==> src/rtl/memaccess_stage.sv <==
// DLX MEM stage: req/ack data-memory port, byte-lane steering for stores, load extraction.
// Optional wait-state limit with dmem_err output is enabled by defining DMEM_TIMEOUT_EN.
module memaccess_stage #(
  parameter int DATA_W = 32
`ifdef DMEM_TIMEOUT_EN
  , parameter int TIMEOUT_CYCLES = 15
`endif
) (
  input  logic              clock4,
  input  logic              reset4,
  input  logic [DATA_W-1:0] alu_in4,
  input  logic [DATA_W-1:0] bin4,
  input  logic [DATA_W-1:0] inst_in4,
  input  logic              mem_wr_en4,
  input  logic [DATA_W-1:0] dmem_rdata,
  input  logic              dmem_ack,
  output logic              dmem_req,
  output logic              dmem_we,
  output logic [DATA_W-1:0] dmem_addr,
  output logic [DATA_W-1:0] dmem_wdata,
  output logic [3:0]        dmem_be,
  output logic [DATA_W-1:0] alu_out4,
  output logic [DATA_W-1:0] lmd_out4,
  output logic [DATA_W-1:0] inst_out4,
  output logic              stall4,
  output logic              misalign_err
`ifdef DMEM_TIMEOUT_EN
  , output logic            dmem_err
`endif
);

  localparam logic [5:0] OP_LB  = 6'b000001;
  localparam logic [5:0] OP_LBU = 6'b000010;
  localparam logic [5:0] OP_LH  = 6'b000011;
  localparam logic [5:0] OP_LHU = 6'b000100;
  localparam logic [5:0] OP_LW  = 6'b000101;
  localparam logic [5:0] OP_SB  = 6'b001000;
  localparam logic [5:0] OP_SH  = 6'b001001;
  localparam logic [5:0] OP_SW  = 6'b001010;

  typedef enum logic [0:0] {S_IDLE = 1'b0, S_WAIT = 1'b1} state_e;

  function automatic logic is_load(input logic [5:0] op);
    case (op)
      OP_LB, OP_LBU, OP_LH, OP_LHU, OP_LW: is_load = 1'b1;
      default:                             is_load = 1'b0;
    endcase
  endfunction

  function automatic logic is_store(input logic [5:0] op);
    case (op)
      OP_SB, OP_SH, OP_SW: is_store = 1'b1;
      default:             is_store = 1'b0;
    endcase
  endfunction

  function automatic logic is_aligned(input logic [5:0] op, input logic [1:0] a);
    case (op)
      OP_LH, OP_LHU, OP_SH: is_aligned = ~a[0];
      OP_LW, OP_SW:         is_aligned = (a == 2'b00);
      default:              is_aligned = 1'b1;
    endcase
  endfunction

  function automatic logic [3:0] lane_be(input logic [5:0] op, input logic [1:0] a);
    case (op)
      OP_SB:   lane_be = 4'b0001 << a;
      OP_SH:   lane_be = 4'b0011 << {a[1], 1'b0};
      OP_SW:   lane_be = 4'b1111;
      OP_LB, OP_LBU, OP_LH, OP_LHU, OP_LW: lane_be = 4'b1111;
      default: lane_be = 4'b0000;
    endcase
  endfunction

  function automatic logic [31:0] lane_wdata(input logic [5:0] op, input logic [31:0] d);
    case (op)
      OP_SB:   lane_wdata = {4{d[7:0]}};
      OP_SH:   lane_wdata = {2{d[15:0]}};
      OP_SW:   lane_wdata = d;
      default: lane_wdata = 32'h0000_0000;
    endcase
  endfunction

  function automatic logic [31:0] load_ext(input logic [5:0] op, input logic [1:0] a,
                                           input logic [31:0] rd);
    logic [7:0]  b_v;
    logic [15:0] h_v;
    b_v = 8'(rd >> {a, 3'b000});
    h_v = 16'(rd >> {a[1], 4'b0000});
    case (op)
      OP_LB:   load_ext = {{24{b_v[7]}}, b_v};
      OP_LBU:  load_ext = {24'h00_0000, b_v};
      OP_LH:   load_ext = {{16{h_v[15]}}, h_v};
      OP_LHU:  load_ext = {16'h0000, h_v};
      default: load_ext = rd;
    endcase
  endfunction

  state_e      state_q;
  logic        req_q, we_q, mis_q;
  logic [31:0] addr_q, wdata_q, alu_out_q, lmd_q, inst_out_q;
  logic [3:0]  be_q;
  logic [5:0]  op_lat_q;
  logic [1:0]  off_q;
  logic [31:0] inst_lat_q, alu_lat_q;

  logic [5:0]  op_in;
  logic        mem_op, aligned_op, mem_go, mis_go, timeout_hit;

  assign op_in      = inst_in4[31:26];
  assign mem_op     = is_load(op_in) | is_store(op_in);
  assign aligned_op = is_aligned(op_in, alu_in4[1:0]);
  assign mem_go     = mem_op & aligned_op;
  assign mis_go     = mem_op & ~aligned_op;

`ifdef DMEM_TIMEOUT_EN
  localparam int CNT_W = $clog2(TIMEOUT_CYCLES + 1);
  logic [CNT_W-1:0] cnt_q;
  logic             err_q;
  // Timeout fires on the last permitted wait cycle unless the ack arrives in it.
  assign timeout_hit = (cnt_q == CNT_W'(TIMEOUT_CYCLES - 1)) & ~dmem_ack;
  assign dmem_err    = err_q;
`else
  assign timeout_hit = 1'b0;
`endif

  assign stall4 = ((state_q == S_IDLE) & mem_go) |
                  ((state_q == S_WAIT) & ~dmem_ack & ~timeout_hit);

  // Stage FSM: issues the access, holds the port during wait states, retires on ack or timeout.
  always_ff @(posedge clock4) begin
    if (reset4) begin
      state_q    <= S_IDLE;
      req_q      <= 1'b0;
      we_q       <= 1'b0;
      mis_q      <= 1'b0;
      addr_q     <= 32'h0000_0000;
      wdata_q    <= 32'h0000_0000;
      be_q       <= 4'b0000;
      alu_out_q  <= 32'h0000_0000;
      lmd_q      <= 32'h0000_0000;
      inst_out_q <= 32'h0000_0000;
      op_lat_q   <= 6'b000000;
      off_q      <= 2'b00;
      inst_lat_q <= 32'h0000_0000;
      alu_lat_q  <= 32'h0000_0000;
`ifdef DMEM_TIMEOUT_EN
      cnt_q      <= {CNT_W{1'b0}};
      err_q      <= 1'b0;
`endif
    end else begin
      mis_q <= 1'b0;
`ifdef DMEM_TIMEOUT_EN
      err_q <= 1'b0;
`endif
      case (state_q)
        S_IDLE: begin
          if (mem_go) begin
            req_q      <= 1'b1;
            we_q       <= is_store(op_in) & mem_wr_en4;
            addr_q     <= {alu_in4[31:2], 2'b00};
            wdata_q    <= lane_wdata(op_in, bin4);
            be_q       <= lane_be(op_in, alu_in4[1:0]);
            op_lat_q   <= op_in;
            off_q      <= alu_in4[1:0];
            inst_lat_q <= inst_in4;
            alu_lat_q  <= alu_in4;
            inst_out_q <= 32'h0000_0000;
            state_q    <= S_WAIT;
`ifdef DMEM_TIMEOUT_EN
            cnt_q      <= {CNT_W{1'b0}};
`endif
          end else begin
            alu_out_q  <= alu_in4;
            inst_out_q <= inst_in4;
            if (mis_go) begin
              mis_q <= 1'b1;
              lmd_q <= 32'h0000_0000;
            end
          end
        end
        S_WAIT: begin
          if (dmem_ack) begin
            req_q      <= 1'b0;
            we_q       <= 1'b0;
            alu_out_q  <= alu_lat_q;
            inst_out_q <= inst_lat_q;
            if (is_load(op_lat_q)) begin
              lmd_q <= load_ext(op_lat_q, off_q, dmem_rdata);
            end
            state_q    <= S_IDLE;
          end
`ifdef DMEM_TIMEOUT_EN
          else if (timeout_hit) begin
            req_q      <= 1'b0;
            we_q       <= 1'b0;
            err_q      <= 1'b1;
            alu_out_q  <= alu_lat_q;
            inst_out_q <= inst_lat_q;
            lmd_q      <= 32'h0000_0000;
            state_q    <= S_IDLE;
          end else begin
            cnt_q <= cnt_q + CNT_W'(1);
          end
`endif
        end
        default: state_q <= S_IDLE;
      endcase
    end
  end

  assign dmem_req     = req_q;
  assign dmem_we      = we_q;
  assign dmem_addr    = addr_q;
  assign dmem_wdata   = wdata_q;
  assign dmem_be      = be_q;
  assign alu_out4     = alu_out_q;
  assign lmd_out4     = lmd_q;
  assign inst_out4    = inst_out_q;
  assign misalign_err = mis_q;

endmodule

==> config.mk <==
export PLATFORM = ihp-sg13g2
export DESIGN_NAME = memaccess_stage
export DESIGN_NICKNAME = d
export VERILOG_FILES = /design/src/rtl/memaccess_stage.sv
export SDC_FILE = /design/constraint.sdc
export NUM_CORES = 1
export LEC_CHECK = 0
export BUFFER_PORTS_ARGS = -buffer_cell sg13g2_buf_2
export CAP_MARGIN = 0
export CORE_UTILIZATION = 50
export DETAILED_ROUTE_END_ITERATION = 8
export GPL_ROUTABILITY_DRIVEN = 0
export HOLD_SLACK_MARGIN = 0.15
export PLACE_DENSITY = 0.86
export SYNTH_ARGS = -nofsm -noshare
export SYNTH_HDL_FRONTEND = slang
export SYNTH_SLANG_ARGS = --single-unit
==> constraint.sdc <==
create_clock -name clock4 -period 2.5 [get_ports clock4]
set_input_delay 0.375 -clock clock4 [delete_from_list [all_inputs] [get_ports clock4]]
set_output_delay 0.375 -clock clock4 [all_outputs]
set_load 0.02 [all_outputs]
=== Word-level counts from Yosys, hierarchy flattened ===
Index checks and enable logic that the tools add are counted.

* Mux-type cells: 33
* Reductions and logical operators: 12
* Bitwise logic cells: 11
* Eq/ne operators: 18
* Shift-type cells: 4

{| class="wikitable"
|+ Operator list
! cell !! count
|-
| 2-to-1 mux 32 bit || 8
|-
| case mux 32 bit (2 select lines) || 3
|-
| case mux 32 bit (4 select lines) || 1
|-
| case mux 32 bit (3 select lines) || 1
|-
| right shift 32 x 5 -> 16 bit || 1
|-
| right shift 32 x 5 -> 8 bit || 1
|-
| equality test 6 x 2 -> 1 bit, second input constant || 4
|-
| equality test 6 x 3 -> 1 bit, second input constant || 4
|-
| equality test 6 x 4 -> 1 bit, second input constant || 3
|-
| 2-to-1 mux 1 bit || 15
|-
| equality test 6 x 1 -> 1 bit, second input constant || 2
|-
| case mux 4 bit (3 select lines) || 1
|-
| OR reduction 5 bit || 2
|-
| OR reduction 3 bit || 3
|-
| != test 2 bit, second input constant || 4
|-
| case mux 1 bit (2 select lines) || 4
|-
| AND reduction 2 bit || 3
|-
| OR reduction 6 bit || 1
|-
| AND 1 bit || 5
|-
| inverter 1 bit || 4
|-
| AND reduction 4 bit || 1
|-
| left shift 1 x 2 -> 4 bit, first input constant || 1
|-
| left shift 2 x 2 -> 4 bit, first input constant || 1
|-
| zero test 2 bit || 1
|-
| 3 further kinds || 4
|}

* Logic and storage cells: 92
* Register bits after elaboration: 238
* Input port bits: 132
* Output and inout bits: 168

=== Logic depth before layout (Yosys ltp) ===
Gate-level depths: netlist (run 1).

* Depth after elaboration: 11
* Mapped depth: 11
* Gate-level depth less buffers: 6

=== Worst setup path before layout (run 1) ===
No wires, ideal clock.

* Path kind: input to output
* Start point: input port inst_in4[29]
* End point: output port stall4
* Required time: 2.125 ns
* Cell stages on the path: 10
* Slack: 0.850 ns
* Arrival: 1.275 ns
* Buffers on the path: 5
* Cells stage by stage: buf_8 > xor2_1 > a221oi_1 > or2_1 > buf_8 > a21o_2 > buf_8 > a21oi_2 > buf_8 > buf_8

* Longest elaborated chain between the ends: 7
* Elaborated cells on any way between the ends: 19
* Classes of those cells: eq/ne (8); mux (3); bitwise (4); reduce/logical (4)

{| class="wikitable"
|+ Ends and longest elaborated chain
! element !! RTL line !! source
|-
| start, declared || 13 || <nowiki>input logic [DATA_W-1:0] inst_in4,</nowiki>
|-
| equality test 6 x 1 -> 1 bit (tied with other cells) || 44 || <nowiki>case (op)</nowiki>
|-
| OR reduction 5 bit / OR reduction 3 bit (equally long branches) || 44, 51 ||
|-
| 2-to-1 mux 1 bit (on tied branches) || 44, 51 ||
|-
| OR 1 bit || 111 || <nowiki>assign mem_op = is_load(op_in) | is_store(op_in);</nowiki>
|-
| AND 1 bit * || 113 || <nowiki>assign mem_go = mem_op & aligned_op;</nowiki>
|-
| AND 1 bit * || 127 || <nowiki>assign stall4 = ((state_q == S_IDLE) & mem_go) |</nowiki>
|-
| OR 1 bit * || 127 ||
|-
| end, declared || 25 || <nowiki>output logic stall4,</nowiki>
|}

Mark *: on every way between the ends. The rest lies on a longest branch, timed or not.

=== Worst setup path after layout (run 1) ===
* Start point: input port inst_in4[28]
* End point: output port stall4

The elaborated chain is that of the path after synthesis.

==> results of run 1 <==
## area by class of cell
class / instances / area (um^2) / area share
Clock buffer: 49 / 1500 / 0.0613
Clock inverter: 8 / 43.5 / 0.00178
Inverter: 63 / 343 / 0.0140
Multi-Input combinational cell: 824 / 7630 / 0.311
Sequential cell: 200 / 9800 / 0.399
Tie cell: 202 / 1470 / 0.0598
Timing Repair Buffer: 440 / 3750 / 0.153
## metal layers
metal   track usage  wire length (um)  share of wire
Metal2        0.283             24300           0.52
Metal3        0.174             20200           0.44
Metal4      0.00568              1870          0.040
Metal5            0                49         0.0011
## cells in the final DEF (no fill, tap or decap), types with 2 or more instances in the layout
cell and count:
a21o_1 4, a21oi_1 105, a21oi_2 7, a221oi_1 41, a22oi_1 63, and2_1 9
buf_1 138, buf_16 16, buf_2 301, buf_8 33, dfrbpq_1 200, inv_1 71
mux2_1 2, nand2_1 202, nand2b_1 36, nand3_1 21, nand3b_1 33, nand4_1 3
nor2_1 60, nor2_2 4, nor2b_1 49, nor3_1 48, o21ai_1 84, or2_1 39
or3_1 2, tiehi 200, tielo 2, xnor2_1 2
## power breakdown
group          internal (uW)  total [uW]  switching, uW
registers               4530        4590           57.7
clock network           1910        2900            993
logic                    301         784            483
## flip-flops by register name, indices dropped and copies added, names as in the netlist, 4 cells and up
| signal | cells |
|---|---|
| alu_lat_q | 31 |
| dmem_wdata | 32 |
| op_lat_q | 5 |
| dmem_be | 4 |
| alu_out4 | 32 |
| lmd_out4 | 32 |
| inst_out4 | 32 |
| inst_lat_q | 27 |
## logic make-up (layout without fill, tap and decap cells)
logic type / Yosys count / count (layout) / share of synthesized area
compound gates: 305 / 305 / 0.164
xor+xnor: 3 / 3 / 0.00226
buf+inv: 205 / 560 / 0.0959
flops: 200 / 200 / 0.508
mux: 3 / 3 / 0.00386
other cells: 2 / 202 / 0.000753
simple gates: 513 / 513 / 0.225
## stage by stage
stage	hold WS (ns)	utilization
2_1_floorplan	0.275	-
3_3_place_gp	0.272	0.609
3_5_place_dp	0.276	0.609
4_1_cts	0.161	0.650
5_1_grt	0.161	0.650
6_report	0.184	0.650
## path summary, 6_finish.rpt
kind                                   start            end  cells past startpoint
worst max-delay path            inst_in4[28]         stall4                      8
worst max register to register       state_q   alu_out4[19]                      9
worst min register to register  lmd_out4[13]   lmd_out4[13]                      2
worst min-delay path                 bin4[5]  dmem_wdata[5]                      3
## critical path: stages
cell      delay, ns
buf_2          0.08
buf_1          0.14
nor2b_1        0.15
a221oi_1       0.10
or2_1          0.20
a21o_2         0.25
a21oi_2        0.21
buf_2          0.17
==> metrics, run 1 <==
largest net degree at the start of global routing=17; setup violators final=0; Worst Path Max Fanout=7; Final Routed Wirelength=46,400 um; min Tclk post-route=2.04 ns; layout cell share with drive strength beyond 1=0.205; global-route wire length before repair=71,600 um; most frequent cell after synthesis=nand2_1; Site Rows=51; hold_buf cts=0; clk sinks=200; CTS tree=done; root buf cell=buf_8; commonest cells in the netlist=nand2_1 (202), dfrbpq_1 (200), a21oi_1 (105), buf_1 (95), o21ai_1 (84); Post-Layout Cell Count=1,786; Tap Count=0; core area=0.0378 mm^2; ANT cells=0; Buffers on Ports=about 300; fin crit share=0.817; clk_skew=0.00647 ns; Initial Utilization=0.511; Worst slew margin=0.794; maximum vdd ir drop=5.51 mV; Worst setup SP type=input port; 1st-pass router iterations=5; Setup WS post-layout=0.456 ns; prevailing post-synth register cell=dfrbpq_1; pre-CTS setup slack=~0.38 ns; post-cts repair resize count=0; initial antenna violation count=0; placed instance count=around 1,700; Hold Violations, Final=0; Synth Register Bits=200; DIE HEIGHT=231 um; via count=10,100; Syn Inst Count=1,231; crit path DAT=roughly 1.7 ns; Syn Area/Cell=15.7 um^2; DR iter-0 viols=821; Ys Warns=1; CTS Buf Count=49; MaxCap Viol Count=0; setup TNS=0 ns; Synth cell types=39; worst skew pair latency=0.37 ns; Final Max Slew Viols=0; fin area=between 0.02 and 0.025 mm^2; Synth top area share=0.508; drt wl/cell=26.0 um; Reg2Reg Setup Slack=0.88 ns; synth top area cells=dfrbpq_1 (51%), nand2_1 (7.6%), a21oi_1 (4.9%), o21ai_1 (4.0%), buf_1 (3.6%); # H-tree levels=5; Req. time, crit path=between 2 and 2.5 ns; failing checks=max-fanout violations; leading area contributor after synthesis=dfrbpq_1; worst hold path type=input port to flop; RSZ-0062 raised after global routing=no; area of the mapped netlist=between 0.015 and 0.02 mm^2; Total GRT Usage=0.113; post-route antenna net violation count=0; sequential area share after synthesis=0.508; CTS clk-pin slew, worst paths=0.03 ns; setup repair bufs after CTS=0; DPL Wire Length=~38,000 um; pwr dens=337 mW/mm^2; chip width=between 200 and 250 um; WS Path Type=input port to output pin; FILL cells=1,963; Via density=around 5.6; total die area=about 0.054 mm^2; outcome=finished, violations left; total power=8270 uW; GRT overflow=0; max-fanout violation count=1; DRC errors left=0; crit end category=output pin; Placed Area=between 0.02 and 0.025 mm^2; leakage dissipation=0.958 uW; actual slew at the worst max-slew pin=around 0.52 ns; Area growth syn-to-layout=27.2%; Clock Path Buffers=3; Final nets=1,912; fmax=489 MHz; vias in the first global route=10,300; io pins=300
(Power assumes the default switching activity.)
==> inputs of run 2 (changes only) <==
--- a/config.mk
+++ b/config.mk
@@ -5,13 +5,14 @@
 export SDC_FILE = /design/constraint.sdc
 export NUM_CORES = 1
 export LEC_CHECK = 0
+export ABC_AREA = 1
 export BUFFER_PORTS_ARGS = -buffer_cell sg13g2_buf_2
 export CAP_MARGIN = 0
 export CORE_UTILIZATION = 50
 export DETAILED_ROUTE_END_ITERATION = 8
 export GPL_ROUTABILITY_DRIVEN = 0
 export HOLD_SLACK_MARGIN = 0.15
-export PLACE_DENSITY = 0.86
+export PLACE_DENSITY = 0.88
 export SYNTH_ARGS = -nofsm -noshare
 export SYNTH_HDL_FRONTEND = slang
 export SYNTH_SLANG_ARGS = --single-unit
==> constraint.sdc (replaced) <==
create_clock -name clock4 -period 1.7 [get_ports clock4]
set_input_delay 0.255 -clock clock4 [delete_from_list [all_inputs] [get_ports clock4]]
set_output_delay 0.255 -clock clock4 [all_outputs]
set_load 0.02 [all_outputs]
==> metrics, run 2 <==
outcome=finished, violations left; failing checks=max-fanout violations; Worst Path Max Fanout=8; Worst path slowest cell=nand3_1; initial antenna violation count=0; CTS Buf Count=49; via count=about 11,000; multi-input logic area=0.00882 mm^2; maximum vdd ir drop=9.70 mV; total power=13,000 uW; DRC errors left=0; area of the mapped netlist=around 0.021 mm^2; Synth top area share=0.472; drt wl/cell=roughly 26 um; Crit path largest cell delay=0.17 ns; Syn Inst Count=between 1,000 and 1,500; crit path DAT=roughly 1.4 ns; commonest non-fill, non-tap cell in the layout=buf_2; chip width=239 um; max-fanout violation count=1; WS Path Type=input port to output pin; actual slew at the worst max-slew pin=between 0.2 and 0.3 ns; GRT overflow=0; DR iter-0 viols=703; commonest cells in the netlist=dfrbpq_1 (200), nand2_1 (189), nor2_1 (151), o21ai_1 (121), buf_1 (82); commonest non-fill, non-tap cells in the layout=buf_2 (324), dfrbpq_1 (200), tiehi (200); global-route wire length before repair=80,100 um; DPL Wire Length=39,900 um; post-route antenna net violation count=0; final hold slack=between 0.15 and 0.2 ns; fmax=slightly above 600 MHz; ANT cells=0; largest net degree at the start of global routing=17; FILL cells=between 1,500 and 2,000; Placed Area=0.0248 mm^2; fin util=0.679; most frequent cell after synthesis=dfrbpq_1; fin area=0.0276 mm^2; Synth Register Bits=200; Area growth syn-to-layout=33.2%; leakage dissipation=1.03 uW; Crit path top cell by count=inv_1; sequential cell area=0.00980 mm^2; worst path cell trace=buf_2 -> nor2_2 -> nand3_1 -> inv_1 -> nand2_2 -> inv_1 -> nor2_1 -> nand2_1 -> nand3_1 -> buf_8 -> inv_1 -> buf_2; Worst setup SP type=input port; Final Routed Wirelength=about 53,000 um; clk sinks=200; layout cell share with drive strength beyond 1=0.300; Total GRT Usage=0.120; worst skew pair latency=0.38 ns; Tap Count=0; worst hold path type=input port to flop; fin crit share=0.973; core area=0.0407 mm^2; CTS clk-pin slew, worst paths=0.03 ns; Buffers on Ports=297; setup TNS=0 ns; prevailing post-synth register cell=dfrbpq_1; MaxCap Viol Count=0; leading area contributor after synthesis=dfrbpq_1; Via density=5.57; 1st-pass router iterations=5; Worst slew margin=0.884; min Tclk post-route=1.65 ns; sequential area share after synthesis=0.472; clk_skew=0.0130 ns; Clock Path Buffers=3; Hold Violations, Final=0; # H-tree levels=5; Req. time, crit path=between 1 and 1.5 ns; setup violators final=0; Syn Area/Cell=15.4 um^2; Site Rows=between 50 and 60; Ys Warns=1; Final nets=2,137; pwr dens=about 470 mW/mm^2; DIE HEIGHT=239 um; RSZ-0062 raised after global routing=yes; Synth cell types=32; Final Max Slew Viols=0; io pins=300; Initial Utilization=0.510; vias in the first global route=11,100; total die area=0.0570 mm^2; synth top area cells=dfrbpq_1 (47%), nand2_1 (6.6%), nor3_2 (6.2%), o21ai_1 (5.3%), nor2_1 (5.3%); root buf cell=buf_8; crit end category=output pin; CTS tree=done
run 2: changes by cell type in the layout (fill, tap and decap cells not counted), moves of 23 or more:
cell / before / now
a21oi_1: 105 / 68
nor2_2: 4 / 79
a221oi_1: 41 / 1
dlygate4sd3_1: 0 / 75
buf_2: 301 / 324
nand2_2: 1 / 39
o21ai_1: 84 / 121
nor2_1: 60 / 151
a22oi_1: 63 / 21
or2_1: 39 / 0
nor3_2: 1 / 79
nand4_1: 3 / 33
nand3b_1: 33 / 1
run 2: critical path: cells and delay by family:
kind	cells	cell delay, ns
buffers and inverters	6	0.47
and+or+nand+nor	6	0.68
run 2: final timing paths:
kind / startpoint / endpoint / slack, ns / cells past startpoint
max: inst_in4[31] / stall4 / 0.05 / 12
min reg2reg: inst_lat_q[31] / inst_lat_q[31] / 0.31 / 1
max reg2reg: state_q / inst_out4[4] / 0.20 / 7
min: dmem_rdata[31] / lmd_out4[31] / 0.19 / 5
run 2: metrics by stage:
| stage | setup WS, ns | std cells |
|---|---|---|
| after detailed placement | -0.160 | 1872 |
| after floorplan | 0.205 | 1548 |
| after global placement | 0.0530 | 1871 |
| after CTS | 0.0225 | 2006 |
| after global routing | -0.0438 | 2011 |
| final | 0.0467 | 2011 |
run 2: layout make-up:
class	instances	share of cell area
flip-flops and latches	200	0.354
multi-input cells	937	0.319
repair buffers	541	0.201
clock buffers	49	0.0544
tie cells	202	0.0530
inverters	74	0.0159
clock inverters	8	0.00158
run 2: per-layer routing:
layer | GRT usage | part of all wire | routed length [um] | up-vias
Metal1 | - | - | - | 5635
Metal2 | 0.328 | 0.54 | 28600 | 5081
Metal3 | 0.168 | 0.40 | 21100 | 485
Metal4 | 0.00359 | 0.057 | 3010 | 2
Metal5 | 0 | 0.00023 | 12 | -
run 2: logic make-up after synthesis:
group	Yosys count	share of synthesized area
simple gates	720	0.326
buf+inv	209	0.103
other cells	2	0.000699
flops	200	0.472
compound gates	217	0.0982
run 2: where the power goes:
| group | total [uW] | switching (uW) | internal [uW] |
|---|---|---|---|
| Sequential | 6940 | 143 | 6800 |
| Clock | 4270 | 1460 | 2810 |
| Combinational | 1840 | 1070 | 771 |
run 2: repair_timing:
action,CTS,global route
setup endpoints to repair,1,6
pin swaps,1,3
setup buffers,2,5
hold buffers,75,0
endpoints found under the hold margin,99,0
resized for setup,0,7
